[config.mk]
export PLATFORM = asap7
export DESIGN_NAME = spike_event_packer_flat
export DESIGN_NICKNAME = d
export VERILOG_FILES = /design/src/rtl/spike_event_packer_if.sv /design/src/rtl/spike_event_packer.sv /design/src/flat_wrapper.sv
export SDC_FILE = /design/constraint.sdc
export NUM_CORES = 1
export LEC_CHECK = 0
export BUFFER_PORTS_ARGS = -buffer_cell BUFx2_ASAP7_75t_R
export CORE_MARGIN = 1
export CORE_UTILIZATION = 30
export CORNER = BC
export CTS_CLUSTER_SIZE = 28
export DETAILED_ROUTE_END_ITERATION = 8
export PLACE_DENSITY = 0.48
export SLEW_MARGIN = 20
export SYNTH_ARGS = -nofsm -noshare
export SYNTH_HDL_FRONTEND = slang
export SYNTH_SLANG_ARGS = --single-unit
[constraint.sdc]
# times in ps, capacitances in fF
create_clock -name CLK -period 210 [get_ports CLK]
set_input_delay 10.5 -clock CLK [delete_from_list [all_inputs] [get_ports CLK]]
set_output_delay 10.5 -clock CLK [all_outputs]
set_load 0.5 [all_outputs]
[src/rtl/spike_event_packer_if.sv]
// Detector input and AXI-Stream event output of the spike event packer.
// The slave modport is the packer's view; master is the surrounding system.
interface spike_event_packer_if;
    logic [31:0] In;
    logic        s_valid;
    logic [31:0] m_axis_tdata;
    logic        m_axis_tvalid;
    logic        m_axis_tready;
    logic        m_axis_tlast;
    logic        overflow;
    logic [15:0] drop_count;

    modport slave (
        input  In, s_valid, m_axis_tready,
        output m_axis_tdata, m_axis_tvalid, m_axis_tlast, overflow, drop_count
    );

    modport master (
        output In, s_valid, m_axis_tready,
        input  m_axis_tdata, m_axis_tvalid, m_axis_tlast, overflow, drop_count
    );
endinterface

[src/rtl/spike_event_packer.sv]
// Time-stamps detector spikes, queues them, and emits each event as a
// two-beat AXI-Stream packet: stamp, then {0, mean} with tlast.
module spike_event_packer #(
    parameter int DEPTH = 8
) (
    input  logic                 CLK,
    input  logic                 RST,
    spike_event_packer_if.slave  bus
);
    localparam int AW = $clog2(DEPTH);
    localparam logic [AW:0] FULL_OCC = DEPTH[AW:0];
    localparam logic [AW:0] ONE_OCC  = {{AW{1'b0}}, 1'b1};

    localparam logic [1:0] IDLE      = 2'd0;
    localparam logic [1:0] BEAT_TS   = 2'd1;
    localparam logic [1:0] BEAT_MEAN = 2'd2;

    logic [31:0]   sample_idx;
    logic [31:0]   ts_mem   [DEPTH];
    logic [30:0]   mean_mem [DEPTH];
    logic [AW-1:0] wptr, rptr, rptr_nxt;
    logic [AW:0]   occ;
    logic [1:0]    state;
    logic          push_req, full, push, pop;

    logic [31:0]   tdata;
    logic          tvalid, tlast, ovf;
    logic [15:0]   drops;

    assign push_req = bus.s_valid & bus.In[31];
    // Fullness is judged on start-of-cycle occupancy; a same-cycle pop does not make room.
    assign full     = (occ == FULL_OCC);
    assign push     = push_req & ~full;
    assign pop      = (state == BEAT_MEAN) & bus.m_axis_tready;
    assign rptr_nxt = rptr + 1'b1;

    always_ff @(posedge CLK) begin
        if (push) begin
            ts_mem[wptr]   <= sample_idx;
            mean_mem[wptr] <= bus.In[30:0];
        end
    end

    always_ff @(posedge CLK) begin
        if (RST) begin
            sample_idx <= '0;
            wptr       <= '0;
            rptr       <= '0;
            occ        <= '0;
            ovf        <= 1'b0;
            drops      <= '0;
        end else begin
            if (bus.s_valid)
                sample_idx <= sample_idx + 32'd1;
            if (push)
                wptr <= wptr + 1'b1;
            if (pop)
                rptr <= rptr_nxt;
            occ <= occ + {{AW{1'b0}}, push} - {{AW{1'b0}}, pop};
            if (push_req && full) begin
                ovf <= 1'b1;
                if (drops != 16'hFFFF)
                    drops <= drops + 16'd1;
            end
        end
    end

    // Outputs are registered; in BEAT_MEAN the next head is preloaded so packets chain without a gap.
    always_ff @(posedge CLK) begin
        if (RST) begin
            state  <= IDLE;
            tvalid <= 1'b0;
            tdata  <= '0;
            tlast  <= 1'b0;
        end else begin
            case (state)
                IDLE: begin
                    if (occ != '0) begin
                        state  <= BEAT_TS;
                        tvalid <= 1'b1;
                        tdata  <= ts_mem[rptr];
                        tlast  <= 1'b0;
                    end
                end
                BEAT_TS: begin
                    if (bus.m_axis_tready) begin
                        state <= BEAT_MEAN;
                        tdata <= {1'b0, mean_mem[rptr]};
                        tlast <= 1'b1;
                    end
                end
                BEAT_MEAN: begin
                    if (bus.m_axis_tready) begin
                        if (occ > ONE_OCC) begin
                            state <= BEAT_TS;
                            tdata <= ts_mem[rptr_nxt];
                            tlast <= 1'b0;
                        end else begin
                            state  <= IDLE;
                            tvalid <= 1'b0;
                            tdata  <= '0;
                            tlast  <= 1'b0;
                        end
                    end
                end
                default: begin
                    state  <= IDLE;
                    tvalid <= 1'b0;
                    tdata  <= '0;
                    tlast  <= 1'b0;
                end
            endcase
        end
    end

    assign bus.m_axis_tdata  = tdata;
    assign bus.m_axis_tvalid = tvalid;
    assign bus.m_axis_tlast  = tlast;
    assign bus.overflow      = ovf;
    assign bus.drop_count    = drops;
endmodule

[src/flat_wrapper.sv]
// flat-port wrapper written by rule: the top's interface ports become plain ports
module spike_event_packer_flat 
#(
    parameter int DEPTH = 8
)
  (CLK, RST, bus_In, bus_s_valid, bus_m_axis_tready, bus_m_axis_tdata, bus_m_axis_tvalid, bus_m_axis_tlast, bus_overflow, bus_drop_count);
  spike_event_packer_if bus_i ();
  input  logic CLK;
  input  logic RST;
  input wire logic [$bits(bus_i.In)-1:0] bus_In;
  input wire logic [$bits(bus_i.s_valid)-1:0] bus_s_valid;
  input wire logic [$bits(bus_i.m_axis_tready)-1:0] bus_m_axis_tready;
  output wire logic [$bits(bus_i.m_axis_tdata)-1:0] bus_m_axis_tdata;
  output wire logic [$bits(bus_i.m_axis_tvalid)-1:0] bus_m_axis_tvalid;
  output wire logic [$bits(bus_i.m_axis_tlast)-1:0] bus_m_axis_tlast;
  output wire logic [$bits(bus_i.overflow)-1:0] bus_overflow;
  output wire logic [$bits(bus_i.drop_count)-1:0] bus_drop_count;
  assign bus_i.In = bus_In;
  assign bus_i.s_valid = bus_s_valid;
  assign bus_i.m_axis_tready = bus_m_axis_tready;
  assign bus_m_axis_tdata = bus_i.m_axis_tdata;
  assign bus_m_axis_tvalid = bus_i.m_axis_tvalid;
  assign bus_m_axis_tlast = bus_i.m_axis_tlast;
  assign bus_overflow = bus_i.overflow;
  assign bus_drop_count = bus_i.drop_count;
  spike_event_packer #(.DEPTH(DEPTH)) u_core (.CLK(CLK), .RST(RST), .bus(bus_i));
endmodule
[asap7_excerpts/config.mk]
# From asap7/config.mk (excerpt)
# The design's config.mk overrides what is set with ?=.
export DONT_USE_CELLS          = *x1p*_ASAP7* *xp*_ASAP7*
export DONT_USE_CELLS          += SDF* ICG*
export IO_PLACER_H             ?= M4
export IO_PLACER_V             ?= M5
export PLACE_DENSITY ?= 0.60
export MIN_ROUTING_LAYER       ?= M2
export MIN_CLK_ROUTING_LAYER   ?= M4
export MAX_ROUTING_LAYER       ?= M7
[asap7_excerpts/tech.lef]
# From asap7/lef/asap7_tech_1x_201209.lef (excerpt)
LAYER M1
  TYPE ROUTING ;
  DIRECTION VERTICAL ;
  PITCH 0.036 ;
  WIDTH 0.018 ;
END M1
LAYER M2
  TYPE ROUTING ;
  DIRECTION HORIZONTAL ;
  WIDTH 0.018 ;
  PITCH 0.045 0.036 ;
END M2
LAYER M3
  TYPE ROUTING ;
  DIRECTION VERTICAL ;
  PITCH 0.036 ;
  WIDTH 0.018 ;
END M3
LAYER M4
  TYPE ROUTING ;
  DIRECTION HORIZONTAL ;
  PITCH 0.048 ;
  WIDTH 0.024 ;
END M4
LAYER M5
  TYPE ROUTING ;
  DIRECTION VERTICAL ;
  PITCH 0.048 ;
  WIDTH 0.024 ;
END M5
LAYER M6
  TYPE ROUTING ;
  DIRECTION HORIZONTAL ;
  PITCH 0.064 ;
  WIDTH 0.032 ;
END M6
LAYER M7
  TYPE ROUTING ;
  DIRECTION VERTICAL ;
  PITCH 0.064 ;
  WIDTH 0.032 ;
  TYPE ROUTING ;
  DIRECTION VERTICAL ;
END M7
# From asap7/lef/asap7sc7p5t_28_R_1x_220121a.lef (excerpt)
SITE asap7sc7p5t
  CLASS CORE ;
  SIZE 0.054 BY 0.270 ;
END asap7sc7p5t
[asap7_excerpts/setRC.tcl]
# From asap7/setRC.tcl (excerpt)
# Resistance in kohm and capacitance in fF, per um of wire. Final timing uses extracted values instead.
set_layer_rc -layer M2 -resistance 4.62311E-02 -capacitance 1.84542E-01
set_layer_rc -layer M3 -resistance 3.63251E-02 -capacitance 1.53955E-01
set_layer_rc -layer M4 -resistance 2.03083E-02 -capacitance 1.89434E-01
set_layer_rc -layer M5 -resistance 1.93005E-02 -capacitance 1.71593E-01
set_layer_rc -layer M6 -resistance 1.18619E-02 -capacitance 1.76146E-01
set_layer_rc -layer M7 -resistance 1.25311E-02 -capacitance 1.47030E-01
set_wire_rc -signal -resistance 3.23151E-02 -capacitance 1.73323E-01
set_wire_rc -clock -resistance 5.13971E-02 -capacitance 1.44549E-01
[asap7_excerpts/cells.lib]
/* Parts of the Liberty data used for synthesis and timing (excerpt, values as in the source). It
   holds, for a selection of cell families, the type with the most instances after synthesis. It
   also covers part of the worst setup path after synthesis. Delay tables are given for some arcs of
   that path, cut to the rows and columns near its slews and loads. Of an arc's conditions, only
   those that set its delay on the path are kept. Further tables are examples, with their first few
   index points only. All files have the units and conditions of the first. Other cells, attributes
   and tables are omitted. */
/* asap7/lib/NLDM/asap7sc7p5t_AO_RVT_FF_nldm_211120.lib.gz */
library (asap7sc7p5t_AO_RVT_FF_nldm_211120) {
  delay_model : table_lookup;
  capacitive_load_unit (1,ff);
  leakage_power_unit : "1pW";
  time_unit : "1ps";
  voltage_unit : "1V";
  nom_temperature : 0;
  nom_voltage : 0.77;
  operating_conditions (PVT_0P77V_0C) {
    process : 1;
    temperature : 0;
    voltage : 0.77;
  }
  cell (AO21x1_ASAP7_75t_R) {
    area : 0.08748;
    leakage_power () {
      value : 82.0151;
    }
    pin (Y) {
      direction : output;
      function : "(A1 * A2) + (B)";
    }
    pin (A1) {
      direction : input;
      capacitance : 0.620008;
    }
    pin (A2) {
      direction : input;
      capacitance : 0.634173;
    }
    pin (B) {
      direction : input;
      capacitance : 0.634463;
    }
  }
}
/* asap7/lib/NLDM/asap7sc7p5t_INVBUF_RVT_FF_nldm_220122.lib.gz */
library (asap7sc7p5t_INVBUF_RVT_FF_nldm_211120) {
  lu_table_template (delay_template_7x7_x1) {
    variable_1 : input_net_transition;
    variable_2 : total_output_net_capacitance;
  }
  cell (BUFx2_ASAP7_75t_R) {
    area : 0.0729;
    pin (Y) {
      direction : output;
      function : "A";
      timing () {
        related_pin : "A";
        timing_sense : positive_unate;
        timing_type : combinational;
        cell_rise (delay_template_7x7_x1) {
          index_1 ("5, 10");
          index_2 ("2.88, 5.76, 11.52, 23.04");
          values ( \
            "15.1458, 19.2469, 27.0069, 42.2618", \
            "16.6819, 20.7855, 28.5441, 43.7948" \
          );
        }
      }
    }
    pin (A) {
      direction : input;
      capacitance : 0.577042;
    }
  }
  cell (INVx1_ASAP7_75t_R) {
    area : 0.04374;
    pin (Y) {
      direction : output;
      function : "!A";
      timing () {
        related_pin : "A";
        timing_sense : negative_unate;
        timing_type : combinational;
        cell_rise (delay_template_7x7_x1) {
          index_1 ("20, 40");
          index_2 ("2.88, 5.76, 11.52");
          values ( \
            "16.0743, 23.6779, 38.7117", \
            "21.4407, 30.6086, 45.8807" \
          );
        }
      }
    }
    pin (A) {
      direction : input;
      capacitance : 0.683716;
    }
  }
}
/* asap7/lib/NLDM/asap7sc7p5t_SIMPLE_RVT_FF_nldm_211120.lib.gz */
library (asap7sc7p5t_SIMPLE_RVT_FF_nldm_250407) {
  lu_table_template (delay_template_7x7) {
    variable_1 : input_net_transition;
    variable_2 : total_output_net_capacitance;
  }
  cell (AND2x2_ASAP7_75t_R) {
    area : 0.08748;
    cell_leakage_power : 91.3895;
    leakage_power () {
      value : 91.3895;
    }
    pin (Y) {
      direction : output;
      function : "(A * B)";
    }
    pin (A) {
      direction : input;
      capacitance : 0.565527;
    }
    pin (B) {
      direction : input;
      capacitance : 0.577011;
    }
  }
  cell (AND3x1_ASAP7_75t_R) {
    area : 0.08748;
    pin (Y) {
      direction : output;
      function : "(A * B * C)";
      timing () {
        related_pin : "A";
        timing_sense : positive_unate;
        timing_type : combinational;
        cell_rise (delay_template_7x7) {
          index_1 ("10, 20, 40, 80");
          index_2 ("0.72, 1.44, 2.88");
          values ( \
            "17.3127, 19.9042, 24.3472", \
            "19.8466, 22.4517, 26.9087", \
            "23.2598, 25.891, 30.4629", \
            "28.0943, 30.7526, 35.2763" \
          );
        }
      }
    }
    pin (A) {
      direction : input;
      capacitance : 0.653322;
    }
    pin (B) {
      direction : input;
      capacitance : 0.612447;
    }
    pin (C) {
      direction : input;
      capacitance : 0.645417;
    }
  }
  cell (FAx1_ASAP7_75t_R) {
    area : 0.20412;
    pin (CON) {
      direction : output;
      function : "(!A * !B) + (!A * !CI) + (!B * !CI)";
      timing () {
        related_pin : "B";
        timing_sense : negative_unate;
        timing_type : combinational;
        when : "(!A * CI)";
        cell_rise (delay_template_7x7) {
          index_1 ("10, 20, 40");
          index_2 ("0.72, 1.44, 2.88");
          values ( \
            "16.3148, 20.2073, 27.7432", \
            "19.2649, 23.1567, 30.7468", \
            "24.4961, 29.095, 36.9912" \
          );
        }
      }
    }
    pin (SN) {
      direction : output;
      function : "(A * B * !CI) + (A * !B * CI) + (!A * B * CI) + (!A * !B * !CI)";
    }
    pin (A) {
      direction : input;
      capacitance : 2.04328;
    }
    pin (B) {
      direction : input;
      capacitance : 2.24198;
    }
    pin (CI) {
      direction : input;
      capacitance : 1.65129;
    }
  }
  cell (NAND2x1_ASAP7_75t_R) {
    area : 0.08748;
    cell_leakage_power : 73.0228;
    leakage_power () {
      value : 73.0228;
    }
    pin (Y) {
      direction : output;
      function : "(!A) + (!B)";
      timing () {
        related_pin : "B";
        timing_sense : negative_unate;
        timing_type : combinational;
        cell_fall (delay_template_7x7) {
          index_1 ("10, 20");
          index_2 ("1.44, 2.88");
          values ( \
            "8.04685, 11.0664", \
            "9.95867, 13.8238" \
          );
        }
      }
    }
    pin (A) {
      direction : input;
      capacitance : 1.07898;
    }
    pin (B) {
      direction : input;
      capacitance : 1.08055;
    }
  }
  cell (XNOR2x2_ASAP7_75t_R) {
    area : 0.16038;
    pin (Y) {
      direction : output;
      function : "(A * B) + (!A * !B)";
      timing () {
        related_pin : "B";
        timing_sense : negative_unate;
        timing_type : combinational;
        when : "!A";
        cell_fall (delay_template_7x7) {
          index_1 ("20, 40");
          index_2 ("1.44, 2.88, 5.76");
          values ( \
            "27.6704, 30.2613, 34.5213", \
            "30.3133, 32.8804, 37.1038" \
          );
        }
      }
    }
    pin (A) {
      direction : input;
      capacitance : 1.08224;
    }
    pin (B) {
      direction : input;
      capacitance : 1.01434;
    }
  }
}
/* asap7/lib/NLDM/asap7sc7p5t_SEQ_RVT_FF_nldm_220123.lib */
library (asap7sc7p5t_SEQ_RVT_FF_nldm_220123) {
  lu_table_template (delay_template_7x7) {
    variable_1 : input_net_transition;
    variable_2 : total_output_net_capacitance;
  }
  power_lut_template (passive_power_template_7x1) {
    variable_1 : input_transition_time;
  }
  cell (DFFHQNx1_ASAP7_75t_R) {
    area : 0.2916;
    leakage_power () {
      value : 150.698;
    }
    pin (QN) {
      direction : output;
      function : "IQN";
      timing () {
        related_pin : "CLK";
        timing_sense : non_unate;
        timing_type : rising_edge;
        cell_fall (delay_template_7x7) {
          index_1 ("5, 10");
          index_2 ("1.44, 2.88");
          values ( \
            "35.789, 41.5655", \
            "37.3171, 43.095" \
          );
        }
      }
    }
    pin (CLK) {
      direction : input;
      capacitance : 0.52201;
      internal_power () {
        when : "(!D * !QN)";
        fall_power (passive_power_template_7x1) {
          index_1 ("5, 10, 20");
          values ( \
            "0.729938, 0.724046, 0.718802" \
          );
        }
      }
    }
    pin (D) {
      direction : input;
      capacitance : 0.62135;
    }
    ff (IQN,IQNN) {
      clocked_on : "CLK";
      next_state : "!D";
    }
  }
}
After elaboration in Yosys (flattened, before gate mapping). Memory sizes are Yosys's and may differ from the RTL's. A register that Yosys moved wholly into a read port is not among the register bits. Index checks and enable logic that the tools add are counted.

Eq/ne operators: 8. Add/subtract/negate cells: 6. Reduce and logical (&&, ||, !) cells: 6. Bitwise operators: 5. Mux-type cells: 24. Magnitude comparators: 1.

Operators by type and width (number): $mux W32 (4); $pmux W32 S3 (1); $add A32 B1 Y32 const B (1); $add A16 B1 Y16 const B (1); $ne A16 B16 Y1 const B (1); $mux W3 (4); $mux W1 (9); $add A3 B1 Y3 const B (2); $mux W2 (3); $ne A2 B2 Y1 const B (3); $pmux W1 S3 (2); $pmux W2 S3 (1); $add A4 B1 Y4 (1); $eq A4 B4 Y1 const B (1); $gt A4 B1 Y1 const B (1); $reduce_and A4 Y1 (1); $reduce_bool A4 Y1 (1); $sub A4 B1 Y4 (1); $and A1 B1 Y1 (3); $reduce_and A3 Y1 (1); $eq A2 B1 Y1 const B (1); $eq A2 B2 Y1 const B (1); $logic_not A2 Y1 (1); $ne A2 B1 Y1 const B (1); 3 further kinds (4).

Memories: 2. Output and inout port bits: 51. Bits in writable memories: 504. Logic and storage cells: 62. Flip-flop bits (word level): 95.

Memories: u_core.ts_mem (words 8, bits a word 32, read ports 2, clocked after memory_dff 1, write ports 1, line spike_event_packer.sv:19) `logic [31:0] ts_mem [DEPTH];`; u_core.mean_mem (words 8, bits a word 31, read ports 1, clocked after memory_dff 1, write ports 1, line spike_event_packer.sv:20) `logic [30:0] mean_mem [DEPTH];`.

Longest topological paths before layout.
Depth in word-level cells: 5. Depth in mapped cells: 9. Depth with buffers taken out: 8.

Worst setup path after synthesis. No wires, ideal clock.

Path type: reg2reg. Start: register u_core.state[1]. End: register u_core.occ[2]. Slack: -25.1 ps. Data required time: 195.0 ps. Data arrival time: 220.1 ps. Stages on the path, launching flop included: 10. Cell sequence: DFFHQNx1 > INVx1 > AND3x1 > BUFx2 > XNOR2x2 > NAND2x1 > FAx1 > XNOR2x2 > XNOR2x2 > AND2x2.

Word-level cells in the longest chain between the ends: 3.

RTL lines: start: declaration (line spike_event_packer.sv:23) `logic [1:0] state;`; start signal: assignment (line spike_event_packer.sv:71) `state <= IDLE;`; start signal: assignment (line spike_event_packer.sv:79) `state <= BEAT_TS;`; start signal: assignment (line spike_event_packer.sv:87) `state <= BEAT_MEAN;`; $eq A2 B2 Y1 (line spike_event_packer.sv:34) `assign pop = (state == BEAT_MEAN) & bus.m_axis_tready;`; $and A1 B1 Y1 (line spike_event_packer.sv:34); $sub A4 B1 Y4 (line spike_event_packer.sv:59) `occ <= occ + {{AW{1'b0}}, push} - {{AW{1'b0}}, pop};`; end signal: assignment (line spike_event_packer.sv:59); end: declaration (line spike_event_packer.sv:22) `logic [AW:0] occ;`.

No other way between the ends. A chain may end at the register's enable or synchronous reset.

Use of the excerpt's cells after synthesis.
Instances and area: DFFHQNx1 (number 601, area 175.252 um^2); NAND2x1 (number 404, area 35.342 um^2); AND2x2 (number 351, area 30.705 um^2); AO21x1 (number 323, area 28.256 um^2); INVx1 (number 322, area 14.084 um^2); BUFx2 (number 287, area 20.922 um^2); AND3x1 (number 119, area 10.410 um^2); XNOR2x2 (number 12, area 1.925 um^2); FAx1 (number 1, area 0.204 um^2); other types (22) (number 1170, area 132.547 um^2); all cells (number 3590, area 449.647 um^2).

Worst setup path after synthesis, arc by arc. No wires, ideal clock.

Path type: reg2reg. Clock arrival at the launching flip-flop: 0.0 ps.

Arc by arc: DFFHQNx1 (arc CLK to QN, edge in and out rise to fall, input slew 0.0 ps, load 2.87 fF, cell delay 40.0 ps, output arrival 40.0 ps); INVx1 (arc A to Y, edge in and out fall to rise, input slew 24.7 ps, load 4.16 fF, cell delay 20.9 ps, output arrival 60.9 ps); AND3x1 (arc A to Y, edge in and out rise to rise, input slew 29.4 ps, load 0.58 fF, cell delay 20.9 ps, output arrival 81.8 ps); BUFx2 (arc A to Y, edge in and out rise to rise, input slew 8.7 ps, load 6.93 fF, cell delay 22.0 ps, output arrival 103.8 ps); XNOR2x2 (arc B to Y, edge in and out rise to rise, input slew 23.4 ps, load 2.09 fF, cell delay 26.0 ps, output arrival 129.8 ps); NAND2x1 (arc B to Y, edge in and out rise to fall, input slew 11.0 ps, load 2.24 fF, cell delay 10.0 ps, output arrival 139.8 ps); FAx1 (arc B to CON, edge in and out fall to rise, input slew 14.3 ps, load 1.01 fF, cell delay 19.2 ps, output arrival 158.9 ps); XNOR2x2 (arc B to Y, edge in and out rise to fall, input slew 29.1 ps, load 0.92 fF, cell delay 27.9 ps, output arrival 186.9 ps); XNOR2x2 (arc B to Y, edge in and out fall to rise, input slew 7.5 ps, load 0.58 fF, cell delay 19.6 ps, output arrival 206.5 ps); AND2x2 (arc B to Y, edge in and out rise to rise, input slew 6.5 ps, load 0.62 fF, cell delay 13.6 ps, output arrival 220.1 ps).

Data arrival time: 220.1 ps. Data required time: 195.0 ps. Slack: -25.1 ps.

==> flow_metrics.tcl <==
set metrics [dict create \
    power_uw 14670 \
    first_pass_iters 4 \
    ys_seq_area_share_pct 38.98 \
    dp_cells 4023 \
    finalSetupViolations 158 \
    grt_pass1_wl_um 18320 \
    root_buffer "BUFx8" \
    insertion_delay_ps 76 \
    timing.final.crit_share_pct 110.0 \
    powerDensity_mw_per_mm2 27990 \
    drc 0 \
    drv_cap 0 \
    fp.dieW_um 40.71 \
    cts_buffer_depth 3 \
    fin_crit_ps 230.9 \
    place.gp.congestion 0.5636 \
    multi_input_area_um2 238.5 \
    numClockSinks 601 \
    critPathCaptureType "flip-flop" \
    synth_cell_types 31 \
    rows 143 \
    totalWireLength_um 13150 \
    setup_slack_ps -20.93 \
    crit_path_start_kind "flip-flop" \
    htreeDepth 2 \
    clock_skew_ps 8.012 \
    leakage_uw 0.4114 \
    synthTopCellsByArea "DFFHQNx1, NAND2x1, AND2x2" \
    pin_count 87 \
    routed-wl-m3_um 6214 \
    hold_viol 0 \
    rsz0062_at_grt "true" \
    clk_pin_slew_ps 14 \
    core_area_mm2 0.001493 \
    n_antenna_cell 0 \
    ir_worst_vdd_mv 11.00 \
    nets 3983 \
    drv_slew 0 \
    yosysTopAreaCellShare_pct 38.98 \
    synth-adder-area-share_pct 0.04540 \
    numCtsBuffers 36 \
    crit_type "flip-flop to flip-flop" \
    wl_per_cell_um 3.036 \
    drtIter0Drc 855 \
    die_h_um 40.71 \
    grt_max_degree 51 \
    fin_area_um2 524.2 \
    hpwl_um 8686 \
    setup_tns_ps -1130 \
    dieArea_mm2 0.001658 \
    syn_inst 3590 \
    holdWs_ps 11.60 \
    stdcell_count 4331 \
    syn_area_per_cell_um2 0.1252 \
    status "complete, but fails checks" \
    area_growth_pct 16.57 \
    violations "setup timing" \
    synth-compound-area-share_pct 25.69 \
    port_buffers 86 \
    hp-class "input port to flip-flop" \
    synth_xor_xnor_area_share_pct 1.177 \
    detail-route-antenna-nets 0 \
    synth-simple-area-share_pct 25.45 \
    synth_area_um2 449.6 \
    first_global_vias 29170 \
    globalRouteOverflowTotal 0 \
    drive_gt1_share_pct 40.65 \
    layout_commonest_cell "DFFHQNx1" \
    tightest_slew_ps 94.78 \
    crit_required_ps 278 \
    yosys_warnings 1 \
    wl_m2_um 5881 \
    top_layer "M5" \
    via_per_inst 7.874 \
    vias 34104 \
    synth_nets 3627 \
    dpl_cell_area_um2 477.6 \
    routed-wl-m4_um 849 \
    fmax_mhz 4330 \
    synth_seq_cells 601 \
    arrival_ps 299 \
    yosys.area.top_type "DFFHQNx1" \
    grtUsageTotal_pct 9.000 \
    cts_tree "built" \
    seq_area_um2 175.3 \
    crit_path_max_fanout 11 \
    initial_core_util_pct 30.12 \
    layout_common_cells "DFFHQNx1, NAND2x1, AND2x2" \
    synth_comb_area_leader "compound AO/OA/AOI/OAI gates" \
    nFillCells 7096 \
    slew_headroom_pct 70.38 \
]
## worst max-delay path, cell delays in order (launching register included)
cell	delay (ps)
DFFHQNx3	57
BUFx12f	18
BUFx6f	17
BUFx12f	16
NAND2x1	7
OA211x2	25
OR3x1	21
AO33x2	34
OA31x2	18
## area by class of cell
type                            instances  area share [%]
Timing Repair Buffer                  646           13.43
Inverter                              322           2.704
Clock inverter                          9          0.2170
Sequential cell                       601           33.45
Tap cell                              358           1.992
Multi-Input combinational cell       2339           45.51
Clock buffer                           56           2.693
## Yosys cell counts
cell type	count
INVx1	322
AND3x1	119
NAND3x1	1
NOR3x1	2
OA211x2	262
AOI21x1	162
OR3x1	153
OA31x2	32
OAI21x1	11
AOI211x1	62
FAx1	1
NAND2x1	404
OR2x2	11
AND4x1	71
AO221x1	2
BUFx6f	2
AND2x4	1
BUFx3	31
BUFx2	287
DFFHQNx1	601
AND2x2	351
XOR2x2	21
XNOR2x2	12
OR4x1	26
BUFx4f	8
AO22x1	1
NOR2x1	134
OA21x2	133
OR5x1	12
AO21x1	323
AO33x2	32
## cell families (layout without fill, tap and decap cells)
family	count (synthesis)	after routing
simple gates	1285	1285
compound gates	1020	1020
buf+inv	650	1033
flops	601	601
xor+xnor	33	33
fa+ha+maj	1	1
## where the power goes
group          switching, uW  total [uW]  internal [uW]  leakage [uW]
Clock                   1680        3580           1900        0.0146
Combinational           1970        4540           2570         0.306
Sequential               700        6550           5850        0.0912
## metrics by stage
stage / setup WS (ps) / util, %
CTS: -11.60 / 34.16
detailed placement: -15.92 / 31.99
finish: -20.93 / 35.11
floorplan: -16.62 / -
global placement: -14.93 / 31.99
global route: -21.80 / 35.11
## registers in the layout, indices dropped and copies added, names as in the netlist, named ones only
register / flops
u_core.bus.m_axis_tvalid: 1
u_core.state: 2
u_core.bus.overflow: 1
u_core.occ: 4
u_core.wptr: 3
u_core.bus.drop_count: 16
u_core.bus.m_axis_tdata: 32
u_core.sample_idx: 32
u_core.ts_mem: 256
u_core.mean_mem: 248
u_core.rptr: 3
## what timing repair did
| action | CTS | global route |
|---|---|---|
| setup endpoints to repair | 59 | 149 |
| pin swaps | 26 | 54 |
| setup buffers | 10 | 37 |
| resized for setup | 49 | 155 |
| cloned | 5 | 22 |
| hold buffers | 170 | 0 |
| endpoints found under the hold margin | 293 | 0 |
## worst paths after layout
path	from	to	slack [ps]	depth (start not counted)
max	flip-flop	u_core.bus.m_axis_tdata[10]	-21	8
max reg2reg	flip-flop	u_core.bus.m_axis_tdata[10]	-21	8
min	bus_In[11]	u_core.mean_mem[6][11]	12	6
min reg2reg	u_core.bus.drop_count[15]	u_core.bus.drop_count[15]	39	1
## layer usage
metal / vias up / GRT usage (%)
M4: 133 / 1.356
M3: 1534 / 17.96
M2: 19600 / 23.11
M1: 12837 / -
M7: - / 0
M6: 0 / 0
M5: 0 / 1.250
Power figures use the tool's default switching activity.
